<file path="config.mk">
export PLATFORM = asap7
export DESIGN_NAME = mem_stage
export DESIGN_NICKNAME = d
export VERILOG_FILES = /design/src/rtl/core_pkg.sv /design/src/rtl/mem_align.sv /design/src/rtl/mem_stage.sv
export SDC_FILE = /design/constraint.sdc
export NUM_CORES = 1
export LEC_CHECK = 0
export BUFFER_PORTS_ARGS = -buffer_cell BUFx2_ASAP7_75t_R
export CAP_MARGIN = 25
export CORE_UTILIZATION = 50
export CORNER = TC
export DETAILED_ROUTE_END_ITERATION = 6
export GPL_TIMING_DRIVEN = 0
export PLACE_DENSITY = 0.91
export SLEW_MARGIN = 25
export SYNTH_ARGS = -nofsm -noshare
export SYNTH_HDL_FRONTEND = slang
export SYNTH_SLANG_ARGS = --single-unit
</file>
<file path="constraint.sdc">
# times in ps, capacitances in fF
create_clock -name clk -period 315 [get_ports clk]
set_clock_uncertainty 10 [all_clocks]
set_input_delay 15.75 -clock clk [delete_from_list [all_inputs] [get_ports clk]]
set_output_delay 15.75 -clock clk [all_outputs]
set_load 10 [all_outputs]
</file>
<file path="src/rtl/core_pkg.sv">
// core_pkg: shared memory-stage types, pipeline register layouts and load/store constants.
package core_pkg;

    localparam int XLEN = 32;
    localparam int REG_AW = 5;
    localparam logic [1:0] RESULT_SRC_LOAD = 2'b01;

    typedef enum logic {
        IDLE,
        WAIT
    } mem_state_t;

    typedef struct packed {
        logic              reg_write;
        logic [1:0]        result_src;
        logic              mem_write;
        logic              byte_addr;
        logic [XLEN-1:0]   alu_result;
        logic [XLEN-1:0]   write_data;
        logic [XLEN-1:0]   pc_plus4;
        logic [REG_AW-1:0] rd;
    } exmem_t;

    typedef struct packed {
        logic              reg_write;
        logic [1:0]        result_src;
        logic [XLEN-1:0]   read_data;
        logic [XLEN-1:0]   alu_result;
        logic [XLEN-1:0]   pc_plus4;
        logic [REG_AW-1:0] rd;
    } memwb_t;

endpackage

</file>
<file path="src/rtl/mem_align.sv">
// mem_align: byte-lane strobes and store replication, plus zero-extended byte extraction for loads.
module mem_align
    import core_pkg::*;
(
    input  logic            byte_addr,
    input  logic            is_store,
    input  logic            is_load,
    input  logic [1:0]      addr_lo,
    input  logic [XLEN-1:0] wdata,
    input  logic [XLEN-1:0] rdata,
    output logic [3:0]      wstrb,
    output logic [XLEN-1:0] wdata_lane,
    output logic [XLEN-1:0] rdata_ext
);

    always_comb begin
        wstrb      = is_store ? (byte_addr ? 4'b0001 << addr_lo : 4'hF) : 4'h0;
        wdata_lane = is_store ? (byte_addr ? {4{wdata[7:0]}} : wdata) : '0;
        rdata_ext  = is_load ? (byte_addr ? {24'b0, rdata[8*addr_lo +: 8]} : rdata) : '0;
    end

endmodule

</file>
<file path="src/rtl/mem_stage.sv">
// mem_stage: RV32I memory stage - EX/MEM and MEM/WB registers, data-cache handshake, byte alignment.
// Optional MEM_STAGE_PERF_EN adds miss and stall performance counters.
module mem_stage
    import core_pkg::*;
#(
    parameter int DATA_WIDTH             = 32,
    parameter int REGISTER_ADDRESS_WIDTH = 5
) (
    input  logic                              clk,
    input  logic                              CLR,
    input  logic                              RegWriteE,
    input  logic [1:0]                        ResultSrcE,
    input  logic                              MemWriteE,
    input  logic                              ByteAddrE,
    input  logic [DATA_WIDTH-1:0]             ALUResultE,
    input  logic [DATA_WIDTH-1:0]             WriteDataE,
    input  logic [DATA_WIDTH-1:0]             PCPlus4E,
    input  logic [REGISTER_ADDRESS_WIDTH-1:0] RdE,
    output logic                              MemReqM,
    output logic                              MemWeM,
    output logic [DATA_WIDTH-1:0]             MemAddrM,
    output logic [3:0]                        MemWStrbM,
    output logic [DATA_WIDTH-1:0]             MemWDataM,
    input  logic                              MemAckM,
    input  logic [DATA_WIDTH-1:0]             MemRDataM,
    output logic                              StallM,
    output logic [DATA_WIDTH-1:0]             ALUResultM,
    output logic [REGISTER_ADDRESS_WIDTH-1:0] RdM,
    output logic                              RegWriteM,
    output logic                              RegWriteW,
    output logic [1:0]                        ResultSrcW,
    output logic [DATA_WIDTH-1:0]             ReadDataW,
    output logic [DATA_WIDTH-1:0]             ALUResultW,
    output logic [DATA_WIDTH-1:0]             PCPlus4W,
    output logic [REGISTER_ADDRESS_WIDTH-1:0] RdW
`ifdef MEM_STAGE_PERF_EN
    ,
    output logic [31:0]                       PerfMissCntM,
    output logic [31:0]                       PerfStallCntM
`endif
);

    exmem_t          ex_q;
    memwb_t          wb_q;
    mem_state_t      state_q, state_d;
    logic            is_load, is_store, memop;
    logic [XLEN-1:0] read_data;

    assign is_load  = ex_q.result_src == RESULT_SRC_LOAD;
    assign is_store = ex_q.mem_write;
    assign memop    = is_load | is_store;

    // The held EX/MEM op keeps the request stable for the whole miss.
    assign MemReqM    = memop;
    assign MemWeM     = is_store;
    assign MemAddrM   = {ex_q.alu_result[XLEN-1:2], 2'b00};
    assign StallM     = MemReqM & ~MemAckM;
    assign ALUResultM = ex_q.alu_result;
    assign RdM        = ex_q.rd;
    assign RegWriteM  = ex_q.reg_write;

    mem_align u_align (
        .byte_addr  (ex_q.byte_addr),
        .is_store   (is_store),
        .is_load    (is_load),
        .addr_lo    (ex_q.alu_result[1:0]),
        .wdata      (ex_q.write_data),
        .rdata      (MemRDataM),
        .wstrb      (MemWStrbM),
        .wdata_lane (MemWDataM),
        .rdata_ext  (read_data)
    );

    always_ff @(posedge clk) begin
        if (CLR) begin
            ex_q <= '0;
        end else if (!StallM) begin
            ex_q <= '{
                reg_write:  RegWriteE,
                result_src: ResultSrcE,
                mem_write:  MemWriteE,
                byte_addr:  ByteAddrE,
                alu_result: ALUResultE,
                write_data: WriteDataE,
                pc_plus4:   PCPlus4E,
                rd:         RdE
            };
        end
    end

    // A stalled cycle sends a bubble into writeback; the ack edge retires the op.
    always_ff @(posedge clk) begin
        if (CLR || StallM) begin
            wb_q <= '0;
        end else begin
            wb_q <= '{
                reg_write:  ex_q.reg_write,
                result_src: ex_q.result_src,
                read_data:  read_data,
                alu_result: ex_q.alu_result,
                pc_plus4:   ex_q.pc_plus4,
                rd:         ex_q.rd
            };
        end
    end

    assign RegWriteW  = wb_q.reg_write;
    assign ResultSrcW = wb_q.result_src;
    assign ReadDataW  = wb_q.read_data;
    assign ALUResultW = wb_q.alu_result;
    assign PCPlus4W   = wb_q.pc_plus4;
    assign RdW        = wb_q.rd;

    always_ff @(posedge clk) begin
        state_q <= CLR ? IDLE : state_d;
    end

    always_comb begin
        state_d = state_q;
        if (state_q == IDLE) state_d = (memop && !MemAckM) ? WAIT : IDLE;
        else state_d = MemAckM ? IDLE : WAIT;
    end

`ifdef MEM_STAGE_PERF_EN
    always_ff @(posedge clk) begin
        if (CLR) begin
            PerfMissCntM  <= '0;
            PerfStallCntM <= '0;
        end else begin
            if (state_q == IDLE && state_d == WAIT) PerfMissCntM <= PerfMissCntM + 32'd1;
            if (StallM) PerfStallCntM <= PerfStallCntM + 32'd1;
        end
    end
`endif

endmodule
</file>
==> run metrics, run 1 <==
top-count cell post-synth INVx1; vias per cell 6.701; Pins Over Slew Limit 0; register bit total from synthesis 210; Worst R2R Setup Slack 8 ps; CTS Sinks 210; ys flop type DFFHQNx1; worst hold start WriteDataE[13]; TritonCTS buffer count 24; area share of the leading cell type in the synthesized netlist 50.28%; WL per Instance 2.481 µm; I/O pin cnt 354; grt total ovfl 0; largest cells by area after synthesis DFFHQNx1 (50%), OA211x2 (10%), INVx1 (7.6%); core outline area 239.3 µm²; CP required 289 ps; first-pass GRT wire length 5874 µm; post-route setup slack -25.07 ps; Cell Pwr Density 10940 mW/mm²; Nets 2078; ys async rst share 0%; number of I/O port buffers 351; total track usage 15.06%; P&R area growth vs syn 66.54%; RR Startpoint MemWeM; violations in the final reports negative setup slack; RSZ-0062 raised after global routing yes; Leakage 190.7 nW; clock root cell BUFx4; Tcrit/Tclk final 108.0%; die width 17.61 µm; Worst slew margin 72.19%; global routing's busiest layer M3; number of DRC markers in iteration 0 310; Fmax achieved 2941 MHz; M2 Resource Use GR 28.07%; setup TNS -347.5 ps; placed wire-length estimate 2453 µm; Critical Path Sink Type output port; Max rail drop VDD 5.775 mV; R2R depth 9; Worst R2R End ex_q[14]; worst min-delay path category in -> reg; status finished with violations; Syn Area/Cell 0.1262 µm²; crit path kind reg -> out; hold endpoint ex_q[50]; GR Util M4 6.660%; CTS max path bufs 3; Total Power 2.219 mW; die area 310.0 µm²; Final Core Density 84.75%; Syn. warnings 1; Detailed Routing Iterations Pass 1 6; M3 Use GR 32.87%; Clock Latency Late Sink 98 ps; CP Data Arrival Time 314 ps; initial core utilization 50.89%; Post-Syn Area 121.8 µm²; CP Max Fanout 6; CTS tree done; post-route ant nets 0; startpoint type of the worst setup path register; hold path cells 6; Worst-Margin Slew 88.98 ps; H-tree level count 1; Tmin final 340.1 ps; share of layout cells above drive strength 1 65.35%; Distinct cells, synth 23; largest net degree at the start of global routing 20; max-cap violations 0; ANT cells 0; Die Y-Extent 17.61 µm; Post-synth top cells INVx1 (211), DFFHQNx1 (210), BUFx2 (117); # setup viols final 28; DR vias 13840; Seq/Total Area, Yosys 50.28%; DRT Wirelength 5123 µm; vias in the first global route 11330; Routability Congestion 0.6060; # rows 57; Worst-path clk slew 19 ps; Hold Vio Cnt, Final 0; Cells after Synth 965; cell taking the most area after synthesis DFFHQNx1; # DRC 0
how the worst max path moves through the flow:
stage          startpoint             to  slack (ps)  cells after the start
2_1_floorplan      MemWeM   MemWStrbM[2]          42                      4
3_3_place_gp    ex_q[101]  MemWDataM[22]          11                      6
3_5_place_dp    ex_q[101]  MemWDataM[22]           9                      6
4_1_cts         ex_q[101]  MemWDataM[22]          -6                      6
5_1_grt         ex_q[101]  MemWDataM[10]         -26                      6
6_report        ex_q[101]  MemWDataM[10]         -25                      6
critical path, cell delays in order (launching register included):
cell      delay [ps]
DFFHQNx1          64
BUFx6f            27
INVx6             10
BUFx6f            20
AO21x2            33
AOI21x1           24
BUFx6f            28
report_power, final:
| group | total [mW] | internal (mW) | switching (mW) | leakage (nW) |
|---|---|---|---|---|
| Combinational | 0.697 | 0.300 | 0.397 | 136 |
| Sequential | 0.889 | 0.853 | 0.0359 | 47.3 |
| Clock | 0.633 | 0.338 | 0.295 | 7.71 |
metrics by stage:
step | cells | instance area [µm²] | hold slack [ps] | setup WS (ps)
after floorplan | 966 | 121.8 | 8.322 | 42.22
after global placement | 1431 | 150.8 | 26.61 | 10.63
after detailed placement | 1431 | 150.8 | 26.87 | 8.914
after CTS | 1773 | 180.9 | -59.77 | -6.117
after global routing | 2065 | 202.9 | 5.060 | -25.91
final | 2065 | 202.9 | 7.088 | -25.07
layout make-up:
type | instances | area [µm²]
Clock buffer | 38 | 5.715
Fill cell | 733 | 36.49
Inverter | 212 | 9.419
Tie cell | 2 | 0.08748
Tap cell | 114 | 3.324
Sequential cell | 210 | 61.24
Timing Repair Buffer | 948 | 71.17
Multi-Input combinational cell | 404 | 40.15
Buffer | 135 | 11.61
Clock inverter | 2 | 0.1458
registers in the layout (all words and copies together) (netlist names):
name        flops
RegWriteW       1
ALUResultM     32
ReadDataW      32
RdW             5
RegWriteM       1
ex_q           67
MemWeM          1
ResultSrcW      2
RdM             5
PCPlus4W       32
ALUResultW     32
layer usage:
layer / share of wire, % / wire [µm]
M7: 0.47 / 24
M3: 51 / 2604
M6: 0.18 / 9
M4: 14 / 713
M5: 7.4 / 381
M2: 27 / 1389
layout by cell type, fill, tap and decap left out:
cell	netlist	layout
BUFx2	117	1012
DFFHQNx1	210	210
INVx1	211	207
OA211x2	109	109
OR3x1	104	104
NOR2x1	81	81
BUFx6f	14	42
BUFx3	7	30
AOI21x1	24	24
AND3x1	24	24
BUFx8	0	22
AND2x2	14	14
AO21x1	21	14
BUFx4f	0	8
AO21x2	0	7
OR2x2	6	6
OA21x2	5	5
OA222x2	5	5
INVx2	1	3
INVx3	0	3
AO22x1	3	3
AO32x1	3	3
BUFx4	0	3
BUFx10	0	3
NAND2x1	2	2
TIELOx1	1	2
NOR2x2	1	1
INVx6	0	1
BUFx12f	0	1
OAI21x1	1	1
AND4x1	1	1
timing repair:
item                                    CTS  global route
gates cloned                              0             0
endpoints found under the hold margin   140           140
pin swaps                                 2             0
gates resized for setup                  92            21
endpoints found under the setup margin   39            35
setup buffers                             8             9
hold buffers                            296           284
logic make-up after synthesis:
family                 after synthesis  share of synthesized area (%)
other                                1                        0.03591
AO/OA/AOI/OAI                      171                          16.09
buffers and inverters              350                          16.81
AND/OR/NAND/NOR                    233                          16.79
flip-flops                         210                          50.28
Note: power is estimated with default switching activity, not from simulation.
==> run 2, diff against run 1 <==
--- a/config.mk
+++ b/config.mk
@@ -12,6 +12,7 @@
 export DETAILED_ROUTE_END_ITERATION = 6
 export GPL_TIMING_DRIVEN = 0
 export PLACE_DENSITY = 0.91
+export RECOVER_POWER = 100
 export SLEW_MARGIN = 25
 export SYNTH_ARGS = -nofsm -noshare
 export SYNTH_HDL_FRONTEND = slang
==> run 2 against run 1 <==
Net effect: the run still ends with negative setup slack unresolved; sequential power about the same; first-iteration DRC count is 6.5% lower; highest routed layer unchanged; critical path depth stayed put; largest power group unchanged; via count shrank 0.11%; critical path type unchanged; cell area decreased by 0.11%; maximum frequency up 0.32%; utilization decreased by 0.091 points; die area unchanged.
==> run metrics, run 2 (synthesis results as in run 1) <==
most frequent cells in the layout BUFx2 (1017), DFFHQNx1 (210), INVx1 (207); die width 17.61 µm; die area 310.0 µm²; M2 Resource Use GR 28.07%; grt total ovfl 0; DRT Wirelength 5119 µm; number of I/O port buffers 351; Reg with most FFs ex_q; placed wire-length estimate 2453 µm; Pins Over Slew Limit 0; CP Launch Point ex_q[101]; worst hold start WriteDataE[13]; global routing's busiest layer M3; Critical Path Sink Type output port; Final Core Density 84.66%; total track usage 15.06%; critical-path cell list BUFx6f, INVx6, BUFx6f, AO21x2, AOI21x1, BUFx6f; internal power 1.490 mW; H-tree level count 1; Finished Cell Area 202.6 µm²; most common cell after layout, fill and taps aside BUFx2; CP Max Fanout 6; combinational power share 31.3%; # rows 57; Worst Path Buf+Inv 4; slowest cell on the critical path DFFHQNx1; share of layout cells above drive strength 1 65.30%; GR Util M4 6.660%; Routability Congestion 0.6060; P&R area growth vs syn 66.36%; delay-heaviest family, CP buffers and inverters; worst min-delay path category in -> reg; Net Sw Frac 32.79%; Flop pwr share 40.1%; M3 Use GR 32.87%; Detailed Routing Iterations Pass 1 6; RR Startpoint MemWeM; initial core utilization 50.89%; crit path kind reg -> out; CTS max path bufs 3; Top cell by count, worst path BUFx6f; Nets 2078; Tcrit/Tclk final 107.6%; Tmin final 339.0 ps; setup TNS -405.5 ps; Clock Latency Late Sink 99 ps; CP required 289 ps; Worst-Margin Slew 84.54 ps; dpl cell area 150.8 µm²; vias in the first global route 11330; Leakage 190.3 nW; # setup viols final 46; first-pass GRT wire length 5874 µm; CP Data Arrival Time 313 ps; Worst slew margin 73.58%; DR vias 13820; clock share of power 28.6%; Worst-path clk slew 19 ps; critical path's largest stage delay 64 ps; Die Y-Extent 17.61 µm; core outline area 239.3 µm²; ANT cells 0; max-cap violations 0; post-route setup slack -24.00 ps; RSZ-0062 raised after global routing yes; CTS tree done; # DRC 0; clock root cell BUFx4; WL per Instance 2.479 µm; Fmax achieved 2950 MHz; Max rail drop VDD 5.793 mV; I/O pin cnt 354; Cell Pwr Density 10940 mW/mm²; Total Power 2.217 mW; largest net degree at the start of global routing 20; DP Worst Slack 8.914 ps; status finished with violations; violations in the final reports negative setup slack; max reg flops 67; CTS Sinks 210; TritonCTS buffer count 24; post-route ant nets 0; startpoint type of the worst setup path register; vias per cell 6.694; Hold Vio Cnt, Final 0; Switching Power 727.1 µW; number of DRC markers in iteration 0 290
run 2: cell count changes in the layout (fill, tap and decap cells not counted):
cell and delta:
BUFx2 +5, BUFx3 -4, BUFx6f -2, BUFx4f +1
NOR2x1 +1, NOR2x2 -1
run 2: layout make-up:
class                      instances  area, µm²
tie                                2    0.08748
inverter                         212      9.419
sequential                       210      61.24
tap                              114      3.324
clock inverter                     2     0.1458
fill                             741      36.71
multi-input combinational        404      40.10
timing repair buffer             948      71.12
buffer                           135      11.49
clock buffer                      38      5.715
run 2: timing repair:
action / CTS / global route
pin swaps: 2 / 0
hold buffers: 296 / 284
endpoints found under the hold margin: 140 / 140
setup buffers: 8 / 9
setup endpoints to repair: 39 / 35
resized for setup: 92 / 21
run 2: routing by layer:
metal  vias up  routed length [µm]  part of all wire, %
M6          10                   4                0.078
M5          12                 379                  7.4
M4         356                 721                   14
M7           -                  24                 0.47
M3        1566                2603                   51
M1        4932                   -                    -
M2        6947                1386                   27
run 2: worst paths after layout:
path                         to  slack [ps]  cells after the start
setup / recovery  MemWDataM[10]         -24                      6
hold / removal         ex_q[50]           6                      6
setup reg to reg       ex_q[14]          -6                      9
hold reg to reg          RdW[3]          36                      1
run 2: stage by stage:
stage	std cells	hold slack [ps]
after global placement	1431	26.61
after detailed placement	1431	26.87
after CTS	1773	-59.77
final	2065	6.443
after global routing	2065	5.060
after floorplan	966	8.322
run 2: power groups by stage:
| stage | sequential (mW) | clock, mW | combinational, mW |
|---|---|---|---|
| 3_5_place_dp | 0.910 | 0 | 0.520 |
| 5_1_grt | 0.890 | 0.647 | 0.708 |
| 2_1_floorplan | 0.906 | 0 | 0.405 |
| 6_report | 0.889 | 0.633 | 0.695 |
| 3_3_place_gp | 0.909 | 0 | 0.515 |
| 4_1_cts | 0.886 | 0.613 | 0.600 |
run 2: worst reg2reg max path: stages, from the launching register on:
cell and delay [ps]:
DFFHQNx1 58, BUFx2 27, OA21x2 18, BUFx6f 21
NOR2x1 25, BUFx2 31, BUFx6f 27, BUFx2 38
OA211x2 35, BUFx2 19
==> run 3, diff against run 2 <==
--- a/config.mk
+++ b/config.mk
@@ -7,11 +7,13 @@
 export LEC_CHECK = 0
 export BUFFER_PORTS_ARGS = -buffer_cell BUFx2_ASAP7_75t_R
 export CAP_MARGIN = 25
-export CORE_UTILIZATION = 50
+export CELL_PAD_IN_SITES_DETAIL_PLACEMENT = 2
+export CELL_PAD_IN_SITES_GLOBAL_PLACEMENT = 2
+export CORE_UTILIZATION = 31
 export CORNER = TC
 export DETAILED_ROUTE_END_ITERATION = 6
 export GPL_TIMING_DRIVEN = 0
-export PLACE_DENSITY = 0.91
+export PLACE_DENSITY = 0.92
 export RECOVER_POWER = 100
 export SLEW_MARGIN = 25
 export SYNTH_ARGS = -nofsm -noshare
==> run 3 against run 2 <==
Net effect: critical path depth did not move; the run still ends with negative setup slack unresolved; cell count rose by 3.1%; hold slack got worse by 1.3 ps; critical endpoint is now MemWDataM[14]; flip-flop and latch count did not move; clock-buffer cell count rose by 5.
==> run metrics, run 3 (synthesis results as in run 1) <==
I/O pin cnt 354; TritonCTS buffer count 26; CP Data Arrival Time 316 ps; worst hold start PCPlus4E[28]; core outline area 389.5 µm²; hold endpoint ex_q[33]; share of layout cells above drive strength 1 66.21%; Total Power 2.306 mW; CTS max path bufs 3; # DRC 0; RSZ-0062 raised after global routing yes; Clock Latency Late Sink 101 ps; delay-heaviest family, CP buffers and inverters; M3 Routed Length 3931 µm; total track usage 13.05%; M2 Resource Use GR 24.54%; Worst Path Buf+Inv 4; WL per Instance 3.323 µm; slowest cell on the critical path DFFHQNx1; Hold Vio Cnt, Final 0; GR Util M4 4.480%; P&R area growth vs syn 70.59%; Pins Over Slew Limit 0; Worst R2R End ALUResultM[6]; startpoint type of the worst setup path register; Max rail drop VDD 3.464 mV; CP required 289 ps; CP Max Fanout 6; Tcrit/Tclk final 108.6%; critical path's largest stage delay 64 ps; post-route setup slack -27.07 ps; grt total ovfl 0; Die Y-Extent 21.82 µm; DRT M2 WL 2213 µm; Top cell by count, worst path BUFx6f; largest net degree at the start of global routing 20; Worst slew margin 68.41%; RR Startpoint ex_q[104]; critical-path cell list BUFx6f, INVx6, BUFx12f, AO21x2, AOI21x1, BUFx6f; first-pass GRT wire length 7642 µm; # setup viols final 32; die area 476.2 µm²; placed wire-length estimate 3012 µm; max reg flops 67; Cell Pwr Density 11100 mW/mm²; clock root cell BUFx4; die width 21.82 µm; DR vias 14070; Worst-path clk slew 17 ps; crit path kind reg -> out; number of DRC markers in iteration 0 220; violations in the final reports negative setup slack; DRT Wirelength 7074 µm; status finished with violations; most common cell after layout, fill and taps aside BUFx2; Critical Path Sink Type output port; H-tree level count 1; R2R depth 9; initial core utilization 31.27%; Worst-Margin Slew 101.1 ps; CTS Sinks 210; hold path cells 6; worst min-delay path category in -> reg; WL M4 569 µm; DP Worst Slack -1.437 ps; vias per cell 6.609; post-route ant nets 0; Detailed Routing Iterations Pass 1 4; Tmin final 342.1 ps; ANT cells 0; Leakage 197.0 nW; Worst R2R Setup Slack 0.8 ps; number of I/O port buffers 351; CTS tree done; M3 Use GR 30.17%; Reg with most FFs ex_q; max-cap violations 0; Routability Congestion 0.5470; most frequent cells in the layout BUFx2 (1025), DFFHQNx1 (210), INVx1 (206); global routing's busiest layer M3; vias in the first global route 12180; Nets 2108; Fmax achieved 2923 MHz; # rows 73
-- run 3: changes by cell type in the layout (fill, tap and decap cells not counted), moves of 3 or more --
| cell | previous run | this run |
|---|---|---|
| BUFx4f | 9 | 22 |
| BUFx6f | 40 | 47 |
| BUFx3 | 26 | 29 |
| BUFx2 | 1017 | 1025 |
| NOR2x2 | 0 | 8 |
| NOR2x1 | 82 | 74 |
-- run 3: report_power, final --
part | internal, mW | total (mW) | leakage (nW) | switching, mW
Sequential | 0.853 | 0.894 | 47.3 | 0.0410
Clock | 0.361 | 0.676 | 8.18 | 0.315
Combinational | 0.313 | 0.736 | 142 | 0.423
Total | 1.53 | 2.31 | 197 | 0.779
-- run 3: worst max path at each step --
stage                     depth (start not counted)  slack (ps)       endpoint      start
final                                             6         -27  MemWDataM[14]  ex_q[101]
after global placement                            6        0.05  MemWDataM[22]  ex_q[101]
after global routing                              6         -36  MemWDataM[14]  ex_q[101]
after CTS                                         6         -13  MemWDataM[22]  ex_q[101]
after detailed placement                          6          -1  MemWDataM[22]  ex_q[101]
after floorplan                                   4          42   MemWStrbM[2]     MemWeM
-- run 3: stage by stage --
step / setup TNS (ps) / hold WS, ps / util (%) / instances / cell area [µm²]
5_1_grt: -792.4 / -0.1668 / 53.34 / 2129 / 207.8
6_report: -474.0 / 5.188 / 53.34 / 2129 / 207.8
2_1_floorplan: 0 / 8.322 / - / 966 / 121.8
4_1_cts: -157.4 / -64.92 / 47.22 / 1826 / 184.0
3_5_place_dp: -1.437 / 27.48 / 38.94 / 1463 / 151.7
3_3_place_gp: 0 / 27.03 / 38.94 / 1463 / 151.7
-- run 3: worst min-delay path, delay by kind of cell --
| family | cells | cell delay, ps |
|---|---|---|
| buffers and inverters | 5 | 85 |
| AOI/OAI and AO/OA | 1 | 29 |
-- run 3: repair_timing --
item,in CTS,in global routing
setup buffers,15,8
endpoints found under the hold margin,140,140
hold buffers,306,295
resized for setup,106,45
pin swaps,1,0
setup endpoints to repair,39,50
-- run 3: per-layer routing --
metal  vias to the layer above  part of all wire (%)
M1                        4994                     -
M2                        7807                    31
M3                         977                    56
M4                         292                   8.0
M5                           0                   5.1
M6                           0                     0
M7                           -                     0
-- run 3: area by class of cell --
cell class	instances	area (µm²)
clock buffer	43	6.240
fill	2927	181.8
inverter	212	9.419
buffer	136	11.90
sequential	210	61.24
tap	146	4.257
tie	2	0.08748
clock inverter	1	0.07290
multi-input combinational	404	40.53
timing repair buffer	975	74.04
